$ cat src/rtl/audio_pkg.sv
// Shared widths, UART state encoding and the oscillator mixer for the synth board.
package audio_pkg;

    localparam int SAMPLE_W = 8;
    localparam int PHASE_W  = 24;

    typedef enum logic [1:0] {
        IDLE  = 2'd0,
        START = 2'd1,
        DATA  = 2'd2,
        STOP  = 2'd3
    } uart_state_t;

    // Average of the two oscillators; the 9-bit sum keeps the full range before halving.
    function automatic logic [SAMPLE_W-1:0] mix(input logic [SAMPLE_W-1:0] saw,
                                                input logic [SAMPLE_W-1:0] sq);
        logic [SAMPLE_W:0] sum;
        sum = {1'b0, saw} + {1'b0, sq};
        return sum[SAMPLE_W:1];
    endfunction

endpackage

$ cat src/rtl/audio_engine_uart_tx.sv
// 8N1 UART transmitter with registered tx/busy; a load request while busy is ignored.
//
// state | meaning
// IDLE  | line idle high, waiting for valid
// START | start bit (low) for CLKS_PER_BIT cycles
// DATA  | eight data bits, LSB first
// STOP  | stop bit (high), then back to IDLE
module uart_tx
    import audio_pkg::*;
#(
    parameter int CLKS_PER_BIT = 12
) (
    input  logic       clk,
    input  logic       rst_n,
    input  logic [7:0] data,
    input  logic       valid,
    output logic       busy,
    output logic       tx
);

    localparam logic [1:0] S_IDLE  = IDLE;
    localparam logic [1:0] S_START = START;
    localparam logic [1:0] S_DATA  = DATA;
    localparam logic [1:0] S_STOP  = STOP;

    localparam int CW = $clog2(CLKS_PER_BIT + 1);
    localparam logic [CW-1:0] BIT_LOAD = CW'(CLKS_PER_BIT - 1);

    logic [1:0]    state;
    logic [CW-1:0] timer;
    logic [2:0]    bit_idx;
    logic [7:0]    shreg;
    logic          tc;

    assign tc = (timer == '0);

    always_ff @(posedge clk) begin
        if (!rst_n) begin
            state   <= S_IDLE;
            timer   <= '0;
            bit_idx <= '0;
            shreg   <= '0;
            tx      <= 1'b1;
            busy    <= 1'b0;
        end else begin
            case (state)
                S_IDLE: begin
                    if (valid) begin
                        state <= S_START;
                        timer <= BIT_LOAD;
                        shreg <= data;
                    end
                end
                S_START: begin
                    if (tc) begin
                        state   <= S_DATA;
                        timer   <= BIT_LOAD;
                        bit_idx <= '0;
                    end else begin
                        timer <= timer - 1'b1;
                    end
                end
                S_DATA: begin
                    if (tc) begin
                        timer <= BIT_LOAD;
                        shreg <= shreg >> 1;
                        if (bit_idx == 3'd7) state <= S_STOP;
                        else                 bit_idx <= bit_idx + 1'b1;
                    end else begin
                        timer <= timer - 1'b1;
                    end
                end
                S_STOP: begin
                    if (tc) state <= S_IDLE;
                    else    timer <= timer - 1'b1;
                end
                default: state <= S_IDLE;
            endcase

            // Line level follows the state one cycle later so every output is a flop.
            tx   <= (state == S_START) ? 1'b0 :
                    (state == S_DATA)  ? shreg[0] : 1'b1;
            busy <= (state != S_IDLE);
        end
    end

endmodule

$ cat src/rtl/audio_engine.sv
// Two phase-accumulator oscillators mixed per sample tick and streamed as UART bytes.
module audio_engine
    import audio_pkg::*;
#(
    parameter int                 CLKS_PER_BIT  = 12,
    parameter int                 SAMPLE_DIV    = 272,
    parameter logic [PHASE_W-1:0] PHASE_INC_A   = 24'h00_2A00,
    parameter logic [PHASE_W-1:0] PHASE_INC_B   = 24'h00_1500,
    parameter int                 HEARTBEAT_BIT = 22
) (
    input  logic clk,
    input  logic rst_n,
    output logic led1,
    output logic led2,
    output logic led8,
    output logic ftdi_tx
);

    localparam int SCW = $clog2(SAMPLE_DIV);

    logic [SCW-1:0]      sample_cnt;
    logic                tick;
    logic [PHASE_W-1:0]  phase_a;
    logic [PHASE_W-1:0]  phase_b;
    logic [31:0]         heartbeat;
    logic [SAMPLE_W-1:0] saw;
    logic [SAMPLE_W-1:0] sq;
    logic [SAMPLE_W-1:0] sample;
    logic                uart_busy;

    assign tick   = (sample_cnt == SCW'(SAMPLE_DIV - 1));
    assign saw    = phase_a[PHASE_W-1 -: SAMPLE_W];
    assign sq     = phase_b[PHASE_W-1] ? 8'hFF : 8'h00;
    assign sample = mix(saw, sq);

    always_ff @(posedge clk) begin
        if (!rst_n) begin
            sample_cnt <= '0;
            phase_a    <= '0;
            phase_b    <= '0;
            heartbeat  <= '0;
            led1       <= 1'b0;
            led8       <= 1'b0;
        end else begin
            sample_cnt <= tick ? '0 : sample_cnt + 1'b1;
            heartbeat  <= heartbeat + 32'd1;
            // The UART latches the mix of the pre-update phases on this same edge.
            if (tick) begin
                phase_a <= phase_a + PHASE_INC_A;
                phase_b <= phase_b + PHASE_INC_B;
            end
            led1 <= phase_b[PHASE_W-1];
            led8 <= heartbeat[HEARTBEAT_BIT];
        end
    end

    uart_tx #(
        .CLKS_PER_BIT(CLKS_PER_BIT)
    ) u_uart_tx (
        .clk  (clk),
        .rst_n(rst_n),
        .data (sample),
        .valid(tick),
        .busy (uart_busy),
        .tx   (ftdi_tx)
    );

    assign led2 = uart_busy;

endmodule

$ cat config.mk
export PLATFORM = asap7
export DESIGN_NAME = audio_engine
export DESIGN_NICKNAME = d
export VERILOG_FILES = /design/src/rtl/audio_pkg.sv /design/src/rtl/audio_engine_uart_tx.sv /design/src/rtl/audio_engine.sv
export SDC_FILE = /design/constraint.sdc
export NUM_CORES = 1
export LEC_CHECK = 0
export BUFFER_PORTS_ARGS = -buffer_cell BUFx2_ASAP7_75t_R
export CORE_MARGIN = 0.75
export CORE_UTILIZATION = 40
export CORNER = BC
export DETAILED_ROUTE_END_ITERATION = 8
export GPL_TIMING_DRIVEN = 0
export HOLD_SLACK_MARGIN = 2.0
export SYNTH_ARGS = -nofsm -noshare
export SYNTH_HDL_FRONTEND = slang
export SYNTH_SLANG_ARGS = --single-unit
$ cat constraint.sdc
# times in ps, capacitances in fF
create_clock -name clk -period 390 [get_ports clk]
set_input_delay 19.5 -clock clk [delete_from_list [all_inputs] [get_ports clk]]
set_output_delay 19.5 -clock clk [all_outputs]
set_load 1 [all_outputs]
# Word level (Yosys, flattened, before mapping)
# Index checks and enable logic that the tools add are counted.
# classes
mux	20
eq_ne	12
add_sub_neg	7
n_reduce_logical	11
bitwise	1
# op_table
cell	n
$add A32 B1 Y32 const B	1
$add A24 B13 Y24 const B	1
$add A24 B14 Y24 const B	1
$mux W8	3
$pmux W8 S2	1
$mux W4	3
$pmux W4 S3	1
$mux W2	5
$add A8 B8 Y9	1
$add A9 B1 Y9 const B	1
$eq A9 B9 Y1 const B	1
$mux W3	3
$ne A2 B1 Y1 const B	4
$pmux W2 S4	1
$ne A2 B2 Y1 const B	3
$pmux W3 S2	1
$reduce_bool A2 Y1	3
$reduce_and A5 Y1	1
$eq A2 B2 Y1 const B	2
$logic_not A4 Y1	1
$reduce_and A4 Y1	1
$reduce_or A2 Y1	2
$sub A4 B1 Y4 const B	1
$add A3 B1 Y3 const B	1
other kinds (7)	8
# word_totals
register_bits	110

# Logic depth before layout (Yosys ltp)
# Gate-level depths: netlist of the first run.
# logic_depth
depth_word	4
ltp_mapped	9
depth_no_buf	5

# Cells and area by module
# A second synthesis of the first run with hierarchy kept.
# hier_totals
hier_cells	419
hier_area_um2	57.985
# by_module_without_submodules
module	n_inst	cells_per_inst	area_each_um2
audio_engine	1	304	42.792
uart_tx	1	115	15.192

# Worst setup path after synthesis of the first run
# OpenSTA, ideal clock, no wires.
# synth_path
path_type	flip-flop to flip-flop
from	reg sample_cnt[1]
to	reg phase_a[23]
setup_time_ps	14.9
path_buffers	2
slack_ps	154.8
period_less_slack_ps	235.2
stages_incl_launch_ff	8
required_ps	375.1
arrival_time_ps	220.2
cell_sequence	DFFHQNx1 > OR4x1 > BUFx3 > OR4x1 > BUFx3 > OR5x1 > XOR2x2 > AND2x4
# synth_via
elab_chain_len	1
# synth_lines
item	line	rtl
start, declared	audio_engine.sv:21	logic [SCW-1:0] sample_cnt;
start signal, assigned	audio_engine.sv:45	sample_cnt <= tick ? '0 : sample_cnt + 1'b1;
$eq A9 B9 Y1	audio_engine.sv:31	assign tick = (sample_cnt == SCW'(SAMPLE_DIV - 1));
end signal, assigned	audio_engine.sv:49	phase_a <= phase_a + PHASE_INC_A;
end, declared	audio_engine.sv:23	logic [PHASE_W-1:0] phase_a;
# Every way passes these cells.
# A chain may end at the register's enable or synchronous reset.

# Worst setup path in the final report of the first run
# Same ends and word-level chain as after synthesis.

==> results.yml, run 1 <==
status:
  outcome: "finished clean"
pwr:
  pwr_density_cell_nw_per_um2: 8790
  power.ir.vdd_worst_v: 0.00262
  p_leak_nw: 39.9
  totalPowerFinal_uw: 539
run:
  max_cap_viol_count: 0
cts:
  cts.sinks: 84
  clock_tree.htree_level_count: 3
  post-cts-setup-buffers: 0
  ctsRootBufferMaster: "BUFx4"
  clock_latency_on_the_worst_skew_pair_ps: 48
  post_cts_hold_buffer_count: 1
  clkTransAtPathRegs_ps: 19
  cts_made_buffers: 9
  post_cts_resize_count: 0
  cts.path.max_buffers: 2
  tritoncts: "done"
synthesis:
  area_fraction_in_compound_gates_after_synthesis: 0.122
  synth_top_area_frac: 0.431
  ys_seq_area_frac: 0.431
  combinational_family_with_the_most_area_after_synthesis: "simple AND/OR/NAND/NOR gates"
  post_synth_fa_ha_maj_area_fraction: 0
  synthesis.yosys.warnings: 1
  synth.top_cells.by_area: "DFFHQNx1 43%, NAND2x1 7.1%, AND3x1 6.6%"
  post_synth_inst_count: 413
  synthFlopType: "DFFHQNx1"
  postSynth.asyncResetShare: 0
  library_cell_occupying_the_most_area_in_the_post_synthesis_netlist: "DFFHQNx1"
  synth_cell_type_count: 28
  syn_avg_cell_area_sq_um: 0.138
  synth-simple-area-share: 0.321
  yosys.area_share.xor_xnor: 0.0847
  post_synth_instance_area_sq_um: 56.8
  synth.net_count: 415
  synth_seq_cells: 84
timing:
  fin_crit_sh: 0.628
  report.final.hold_viol_count: 0
  clock_skew_ps: 3.15
  period_needed_ps: 245
  max_slew.worst_pin.slew_ps: 46.6
  maxSlewViolCount: 0
  fin_hold_ws_ps: 10.8
  setup_violations: 0
  fmaxAchievable_mhz: 4080
  totalNegativeSetupSlack_ps: 0
  max-slew-margin-rel: 0.854
  rsz0062_at_grt: "no"
grt:
  pin_count_of_the_biggest_net_entering_global_routing: 13
  gr-total-overflow: 0
  grt_first_pass_wirelength_um: 1460
  vias_in_the_first_global_route: 3176
  grt_util_all_layers: 0.0634
hold_path:
  worst_hold_path_type: "in2reg"
critical_path:
  worst-endpoint-required_ps: 430
  worst_r2r_path_depth: 7
  crit_arrival_ps: 285
  timing.reg2reg.setup_slack_ps: 145
  startpoint_type_of_the_worst_setup_path: "register"
  crit_path_cell_trace: "OR4x1 > BUFx3 > OR4x1 > BUFx3 > OR5x1 > XOR2x2 > AND2x4"
  critPathLaunch: "sample_cnt[1]"
  crit_path_end: "phase_a[23]"
  critPathCaptureType: "register"
  crit_type: "reg2reg"
  worstReg2RegStart: "sample_cnt[1]"
  cp_max_fo: 10
  cp_slowest_cell: "DFFHQNx1"
  crit_path_max_incr_delay_ps: 52
  r2r-end: "phase_a[23]"
route:
  routed-wl-m4_um: 34
  m3_wirelength_um: 395
  avgRoutedWirePerCell_um: 1.70
  num_vias: 3510
  m2_length_um: 428
  drtAntennaViolNets: 0
  detail_route.iter0.violations: 55
  drtPass1Iterations: 2
  wirelength_um: 881
  via_per_inst: 6.76
  drc: 0
cells_and_area:
  share_of_cells_above_drive_strength_1: 0.328
  final_cell_area_sq_um: 61.3
  antenna_cells_inserted: 0
  area_growth_syn_to_layout_pct: 7.80
  final_net_count: 431
  final_standard_cell_utilization_of_the_core: 0.444
die:
  die_height_um: 13.4
  design.portCount: 6
  rows: 43
  core_region_area_sq_um: 138
  initial_utilization: 0.412
  die_area_sq_um: 180
  dieWidth_um: 13.4
place:
  place.port_buffers: 4
  placement.cell_area_sq_um: 59.6
  total_half_perimeter_wirelength_after_legalization_and_detailed_placement_um: 605
  gpl.final_weighted_congestion: 0.515
==> report_power, final <==
part | switching (mW) | leakage, nW | internal [mW]
logic | 0.00823 | 24.9 | 0.00619
registers | 0.00262 | 13.8 | 0.325
clock network | 0.107 | 1.18 | 0.0896
==> cells by family (layout without fill, tap and decap cells) <==
| logic type | count (synthesis) | after routing |
|---|---|---|
| AOI/OAI and AO/OA | 62 | 62 |
| xor gates and xnor gates | 30 | 30 |
| buffers and inverters | 37 | 57 |
| DFF | 84 | 84 |
| and+or+nand+nor | 200 | 200 |
==> how the worst min path moves through the flow <==
stage | start | to | slack [ps] | cells past startpoint
4_1_cts | rst_n | led1 | 10 | 3
2_1_floorplan | rst_n | led1 | 43 | 2
3_3_place_gp | heartbeat[6] | heartbeat[6] | 44 | 2
5_1_grt | rst_n | led1 | 10 | 3
6_report | rst_n | led1 | 11 | 3
3_5_place_dp | heartbeat[6] | heartbeat[6] | 44 | 2
==> layer usage <==
layer,part of all wire,GRT usage
M5,0.026,0.0264
M6,0,0
M4,0.039,0.0165
M2,0.49,0.159
M3,0.45,0.111
M7,0,0
==> layout by cell type (no fill, tap or decap), types with 14 or more instances in the layout <==
master     n
AND2x2    31
AND3x1    43
BUFx2     24
DFFHQNx1  84
INVx1     15
NAND2x1   46
OA21x2    15
OAI21x1   17
OR3x1     25
OR4x1     17
XNOR2x2   14
XOR2x2    16
==> metrics by stage <==
| step | instances | worst slack (ps) |
|---|---|---|
| 2_1_floorplan | 413 | 155 |
| 3_3_place_gp | 503 | 143 |
| 3_5_place_dp | 503 | 144 |
| 4_1_cts | 519 | 146 |
| 5_1_grt | 519 | 139 |
| 6_report | 519 | 145 |
==> area by class of cell <==
type / count / area, sq um
plain buffers: 22 / 1.72
multi-input cells: 292 / 30.0
repair buffers: 5 / 0.365
clock buffers: 14 / 1.49
clock inverters: 1 / 0.0729
fillers: 689 / 76.7
well taps: 86 / 2.51
inverters: 15 / 0.656
flip-flops and latches: 84 / 24.5
==> Yosys cell counts (2+ instances only) <==
| cell type | count |
|---|---|
| XNOR2x2 | 14 |
| OR2x2 | 11 |
| NAND2x1 | 46 |
| NOR2x1 | 8 |
| OA211x2 | 12 |
| AO221x1 | 2 |
| AND2x2 | 31 |
| DFFHQNx1 | 84 |
| AND3x1 | 43 |
| AND4x1 | 9 |
| XOR2x2 | 16 |
| INVx1 | 15 |
| OA21x2 | 15 |
| OR4x1 | 17 |
| BUFx3 | 5 |
| OAI21x1 | 17 |
| AOI21x1 | 2 |
| OR3x1 | 25 |
| OR5x1 | 7 |
| BUFx2 | 16 |
| AO21x1 | 11 |
==> registers in the layout, summed over array words and instances, names as in the netlist <==
register and flops:
phase_a 15, sample_cnt 9, u_uart_tx.tx 1, led1 1
led8 1, u_uart_tx.bit_idx 3, u_uart_tx.shreg 8, u_uart_tx.state 2
u_uart_tx.timer 4, u_uart_tx.busy 1, phase_b 16, heartbeat 23
==> worst max-delay path: cells and delay by family (launching register included) <==
family	cells	cell delay, ps
buffers and inverters	2	42
and+or+nand+nor	4	113
DFF	1	52
xor gates and xnor gates	1	27
Power figures use the tool's default switching activity.
==> run 2: changes to the inputs <==
==> constraint.sdc (replaced) <==
# times in ps, capacitances in fF
create_clock -name clk -period 240 [get_ports clk]
set_input_delay 12 -clock clk [delete_from_list [all_inputs] [get_ports clk]]
set_output_delay 12 -clock clk [all_outputs]
set_load 1 [all_outputs]
==> results.yml, run 2 (synthesis results as in run 1) <==
status:
  outcome: "finished clean"
cells_and_area:
  largestRegisters: "heartbeat: 23 flops, phase_b: 16 flops, phase_a: 15 flops"
  largest_register_ffs: 23
  largest-register: "heartbeat"
  antenna_cells_inserted: 0
  area_growth_syn_to_layout_pct: 9.75
  final_cell_mix: "83 x DFFHQNx1, 46 x NAND2x1, 43 x AND3x1, 31 x AND2x2"
  final_standard_cell_utilization_of_the_core: 0.452
  final_common_cell: "DFFHQNx1"
  final_net_count: 442
  final_cell_area_sq_um: 62.4
  share_of_cells_above_drive_strength_1: 0.347
timing:
  report.final.hold_viol_count: 0
  clock_skew_ps: 3.07
  fmaxAchievable_mhz: 4280
  max_slew.worst_pin.slew_ps: 46.1
  setup_violations: 0
  layout_setup_ws_ps: 6.42
  maxSlewViolCount: 0
  fin_hold_ws_ps: 3.23
  fin_crit_sh: 0.973
  max-slew-margin-rel: 0.856
  period_needed_ps: 234
run:
  max_cap_viol_count: 0
critical_path:
  crit_type: "reg2reg"
  crit_path_cell_trace: "BUFx6f > OR4x1 > BUFx6f > OR4x1 > BUFx6f > OR5x1 > XOR2x2 > AND2x4"
  timing.critical_path.buf_inv: 3
  worst_r2r_path_depth: 8
  critical_path_depth: 8
  cp_slowest_cell: "DFFHQNx1"
  startpoint_type_of_the_worst_setup_path: "register"
  worst-endpoint-required_ps: 281
  crit_arrival_ps: 274
  cp_max_fo: 7
  timing.critical_path.max_delay_family: "simple AND/OR/NAND/NOR gates"
  crit_top_cell: "BUFx6f"
  critPathCaptureType: "register"
  crit_path_max_incr_delay_ps: 39
route:
  drc: 0
  via_per_inst: 6.73
  routed-wl-m4_um: 37
  drtPass1Iterations: 2
  m3_wirelength_um: 404
  drtAntennaViolNets: 0
  num_vias: 3565
  wirelength_um: 894
  avgRoutedWirePerCell_um: 1.69
  m2_length_um: 429
  detail_route.iter0.violations: 54
pwr:
  power.ir.vdd_worst_v: 0.00427
  switching_power_summed_over_all_nets_uw: 192
  totalPowerFinal_uw: 880
  register_share_of_total_power: 0.605
  p_clk_frac: 0.363
  pwr_density_cell_nw_per_um2: 14100
  share_comb_of_total_power: 0.032
  sw_frac_of_total: 0.218
  p_int_uw: 688
  p_leak_nw: 41.6
cts:
  tritoncts: "done"
  cts.sinks: 84
  clock_latency_on_the_worst_skew_pair_ps: 48
  cts_made_buffers: 9
  clock_tree.htree_level_count: 3
  ctsRootBufferMaster: "BUFx4"
  cts.path.max_buffers: 2
  clkTransAtPathRegs_ps: 19
die:
  core_region_area_sq_um: 138
  dieWidth_um: 13.4
  initial_utilization: 0.412
  design.portCount: 6
  die_height_um: 13.4
  rows: 43
  die_area_sq_um: 180
grt:
  grt_first_pass_wirelength_um: 1460
  grt_util_all_layers: 0.0635
  gr-total-overflow: 0
  vias_in_the_first_global_route: 3184
  pin_count_of_the_biggest_net_entering_global_routing: 13
place:
  place.port_buffers: 4
  placement.cell_area_sq_um: 59.6
  total_half_perimeter_wirelength_after_legalization_and_detailed_placement_um: 605
  placement.setup.worst_slack_ps: -5.88
  gpl.final_weighted_congestion: 0.515
hold_path:
  worst_hold_path_type: "in2reg"
  min_path_cells: 3
## run 2: cell types whose count changed in the layout (fill, tap and decap cells not counted)
cell,delta
DFFHQNx1,-1
DFFHQNx2,+1
BUFx6f,+3
BUFx3,+8
BUFx4f,-1
BUFx2,+1
## run 2: layout make-up
cell class                      instances  area [sq um]
Fill cell                             695          75.6
Multi-Input combinational cell        292          30.0
Sequential cell                        84          24.5
Tap cell                               86          2.51
Buffer                                 22          1.87
Clock buffer                           14          1.49
Timing Repair Buffer                   16          1.31
Inverter                               15         0.656
Clock inverter                          1        0.0729
## run 2: worst paths after layout
| check | endpoint | slack, ps | startpoint |
|---|---|---|---|
| setup reg to reg | phase_a[23] | 6 | sample_cnt[0] |
| hold / removal | led1 | 3 | rst_n |
| setup / recovery | phase_a[23] | 6 | sample_cnt[0] |
| hold reg to reg | heartbeat[6] | 44 | heartbeat[6] |
## run 2: power by group through the flow
stage	Sequential [mW]	Combinational (mW)	Clock (mW)
final	0.532	0.0284	0.319
after global routing	0.532	0.0298	0.341
after CTS	0.533	0.0258	0.324
after detailed placement	0.553	0.0233	0
after global placement	0.553	0.0234	0
after floorplan	0.553	0.0198	0
## run 2: stage by stage
stage,setup TNS [ps],cells
2_1_floorplan,0,413
3_3_place_gp,-15.9,503
3_5_place_dp,-11.1,503
4_1_cts,0,520
5_1_grt,-0.363,530
6_report,0,530
## run 2: worst register-to-register path, stage delays in order (launching register included)
cell and delay [ps]:
DFFHQNx1 39, BUFx6f 16, OR4x1 26, BUFx6f 16, OR4x1 34, BUFx6f 18
OR5x1 37, XOR2x2 27, AND2x4 13
## run 2: what timing repair did
action / in CTS / in global routing
setup endpoints to repair: 2 / 5
gates cloned: 0 / 1
pin swaps: 0 / 2
endpoints found under the hold margin: 3 / 0
gates resized for setup: 2 / 2
hold buffers: 1 / 0
setup buffers: 1 / 9
## run 2: per-layer routing
layer | vias to the layer above | track usage | share of wire
M4 | 20 | 0.0165 | 0.041
M5 | 0 | 0.0264 | 0.026
M1 | 1485 | - | -
M7 | - | 0 | 0
M3 | 101 | 0.112 | 0.45
M2 | 1959 | 0.159 | 0.48
M6 | 0 | 0 | 0
==> run 3: changes to the inputs <==
--- a/config.mk
+++ b/config.mk
@@ -14,4 +14,6 @@
 export HOLD_SLACK_MARGIN = 2.0
 export SYNTH_ARGS = -nofsm -noshare
 export SYNTH_HDL_FRONTEND = slang
+export SYNTH_HIERARCHICAL = 1
+export SYNTH_MINIMUM_KEEP_SIZE = 0
 export SYNTH_SLANG_ARGS = --single-unit
==> results.yml, run 3 <==
cells_and_area:
  area_growth_syn_to_layout_pct: 10.3
  share_of_cells_above_drive_strength_1: 0.348
  final_cell_area_sq_um: 63.9
  largest_register_ffs: 23
  layout.area.seq_sq_um: 24.5
  largest-register: "heartbeat"
  multi_input_comb_area_sq_um: 30.4
  final_cells: 536
  num-fill-cells: 704
  final_cell_mix: "84 x DFFHQNx1, 40 x AND3x1, 35 x OR3x1, 34 x NAND2x1, 30 x AND2x2"
  final_net_count: 445
  final_common_cell: "DFFHQNx1"
  final_standard_cell_utilization_of_the_core: 0.449
  antenna_cells_inserted: 0
  largestRegisters: "heartbeat: 23 flops, phase_b: 16 flops, phase_a: 15 flops"
timing:
  period_needed_ps: 231
  setup_violations: 0
  fin_hold_ws_ps: 17.0
  fmaxAchievable_mhz: 4330
  fin_crit_sh: 0.963
  max_slew.worst_pin.slew_ps: 70.6
  report.final.hold_viol_count: 0
  rsz0062_at_grt: "no"
  maxSlewViolCount: 0
  max-slew-margin-rel: 0.779
  clock_skew_ps: 3.42
grt:
  grt_util_all_layers: 0.0633
  vias_in_the_first_global_route: 3460
  grt_first_pass_wirelength_um: 1480
  gr-total-overflow: 0
  pin_count_of_the_biggest_net_entering_global_routing: 14
critical_path:
  worst_r2r_path_depth: 9
  crit_type: "reg2reg"
  worst-endpoint-required_ps: 284
  crit_arrival_ps: 275
  cp_max_fo: 19
  critPathCaptureType: "register"
  startpoint_type_of_the_worst_setup_path: "register"
die:
  die_height_um: 13.5
  design.portCount: 6
  initial_utilization: 0.407
  core_region_area_sq_um: 142
  rows: 44
  die_area_sq_um: 183
  dieWidth_um: 13.5
route:
  wirelength_um: 844
  drc: 0
  num_vias: 3515
  via_per_inst: 6.56
  drtPass1Iterations: 3
  detail_route.iter0.violations: 72
  avgRoutedWirePerCell_um: 1.57
  drtAntennaViolNets: 0
synthesis:
  synthFlopType: "DFFHQNx1"
  synth_seq_cells: 84
  synth.top_cells.by_area: "DFFHQNx1 42%, AND3x1 6.0%, OR3x1 5.3%"
  synth_top_area_frac: 0.422
  ys_seq_area_frac: 0.422
  yosys.cell_count.top_type: "DFFHQNx1"
  library_cell_occupying_the_most_area_in_the_post_synthesis_netlist: "DFFHQNx1"
  postSynth.asyncResetShare: 0
  post_synth_instance_area_sq_um: 58.0
  synth.net_count: 421
  post_synth_inst_count: 419
  synthTopCellsByCount: "84 x DFFHQNx1, 40 x AND3x1, 35 x OR3x1"
  synthesis.yosys.warnings: 33
  syn_avg_cell_area_sq_um: 0.138
  synth_cell_type_count: 33
place:
  place.detailed.instances: 512
  gpl.final_weighted_congestion: 0.504
  placement.cell_area_sq_um: 61.3
  place.port_buffers: 5
  total_half_perimeter_wirelength_after_legalization_and_detailed_placement_um: 582
cts:
  clock_tree.htree_level_count: 3
  cts_made_buffers: 9
  clock_latency_on_the_worst_skew_pair_ps: 49
  post_cts_resize_count: 0
  cts.path.max_buffers: 2
  tritoncts: "done"
  ctsRootBufferMaster: "BUFx4"
  clkTransAtPathRegs_ps: 19
  cts.sinks: 84
run:
  max_cap_viol_count: 0
pwr:
  sw_frac_of_total: 0.208
  switching_power_summed_over_all_nets_uw: 201
  share_comb_of_total_power: 0.027
  pwr_density_cell_nw_per_um2: 15100
  totalPowerFinal_uw: 965
  p_leak_nw: 43.2
  p_int_uw: 764
  p_clk_frac: 0.422
  power.ir.vdd_worst_v: 0.00419
  register_share_of_total_power: 0.551
status:
  outcome: "finished clean"
hold_path:
  min_path_cells: 5
  worst_hold_path_type: "in2reg"
[run 3: changes by cell type after synthesis, moves of 3 or more]
| cell | previous run | this run |
|---|---|---|
| BUFx6f | 0 | 8 |
| OR4x1 | 17 | 9 |
| AND3x2 | 0 | 5 |
| BUFx2 | 16 | 11 |
| AOI211x1 | 1 | 8 |
| XOR2x2 | 16 | 19 |
| BUFx3 | 5 | 0 |
| INVx1 | 15 | 25 |
| AND3x1 | 43 | 40 |
| XNOR2x2 | 14 | 10 |
| OR3x1 | 25 | 35 |
| OA21x2 | 15 | 8 |
| NAND2x1 | 46 | 34 |
[run 3: routing by layer]
metal | vias up | GRT usage | wire, um
M2 | 1903 | 0.147 | 383
M1 | 1501 | - | -
M4 | 14 | 0.0168 | 39
M3 | 97 | 0.118 | 400
M5 | 0 | 0.0286 | 20
M7 | - | 0 | 0
M6 | 0 | 0 | 0
[run 3: cell families (layout without fill, tap and decap cells)]
group	after synthesis	after routing	share of synthesized area
xor+xnor	29	29	0.0802
compound gates	63	63	0.130
buf+inv	46	75	0.0553
flops	84	84	0.422
simple gates	197	197	0.312
[run 3: path summary, 6_finish.rpt]
kind | slack [ps] | start | end
worst max-delay path | 9 | sample_cnt[0] | u_uart_tx/shreg[3]
worst min-delay path | 17 | rst_n | led1
worst max register to register | 9 | sample_cnt[0] | u_uart_tx/shreg[3]
worst min register to register | 37 | phase_b[21] | phase_b[21]
[run 3: what timing repair did]
action | CTS | global route
gates cloned | 0 | 0
setup endpoints to repair | 10 | 7
hold buffers | 2 | 1
setup buffers | 5 | 1
endpoints found under the hold margin | 17 | 1
pin swaps | 1 | 2
[run 3: per-stage QoR]
| stage | setup WS (ps) | TNS (ps) |
|---|---|---|
| 2_1_floorplan | -12.9 | -95.9 |
| 3_3_place_gp | -28.1 | -236 |
| 3_5_place_dp | -29.3 | -249 |
| 4_1_cts | 2.68 | 0 |
| 5_1_grt | 2.45 | 0 |
| 6_report | 8.92 | 0 |
[run 3: layout make-up]
class,instances,share of cell area
repair buffers,14,0.0173
flip-flops and latches,84,0.383
well taps,88,0.0401
inverters,27,0.0203
clock inverters,1,0.00114
clock buffers,15,0.0326
multi-input cells,289,0.475
plain buffers,18,0.0303
[run 3: worst max-delay path, cell delays in order, from the launching register on]
cell and delay (ps):
DFFHQNx1 40, OR4x2 34, OR4x1 29, BUFx6f 15
BUFx12f 17, INVx5 9, AND3x4 20, AO31x2 25
OA211x2 22, AOI211x1 8
[run 3: power by group through the flow]
| stage | logic [mW] | clock network [mW] | registers (mW) |
|---|---|---|---|
| after floorplan | 0.0183 | 0 | 0.553 |
| after global placement | 0.0216 | 0 | 0.554 |
| after detailed placement | 0.0216 | 0 | 0.554 |
| after CTS | 0.0260 | 0.415 | 0.532 |
| after global routing | 0.0276 | 0.429 | 0.531 |
| final | 0.0262 | 0.407 | 0.532 |
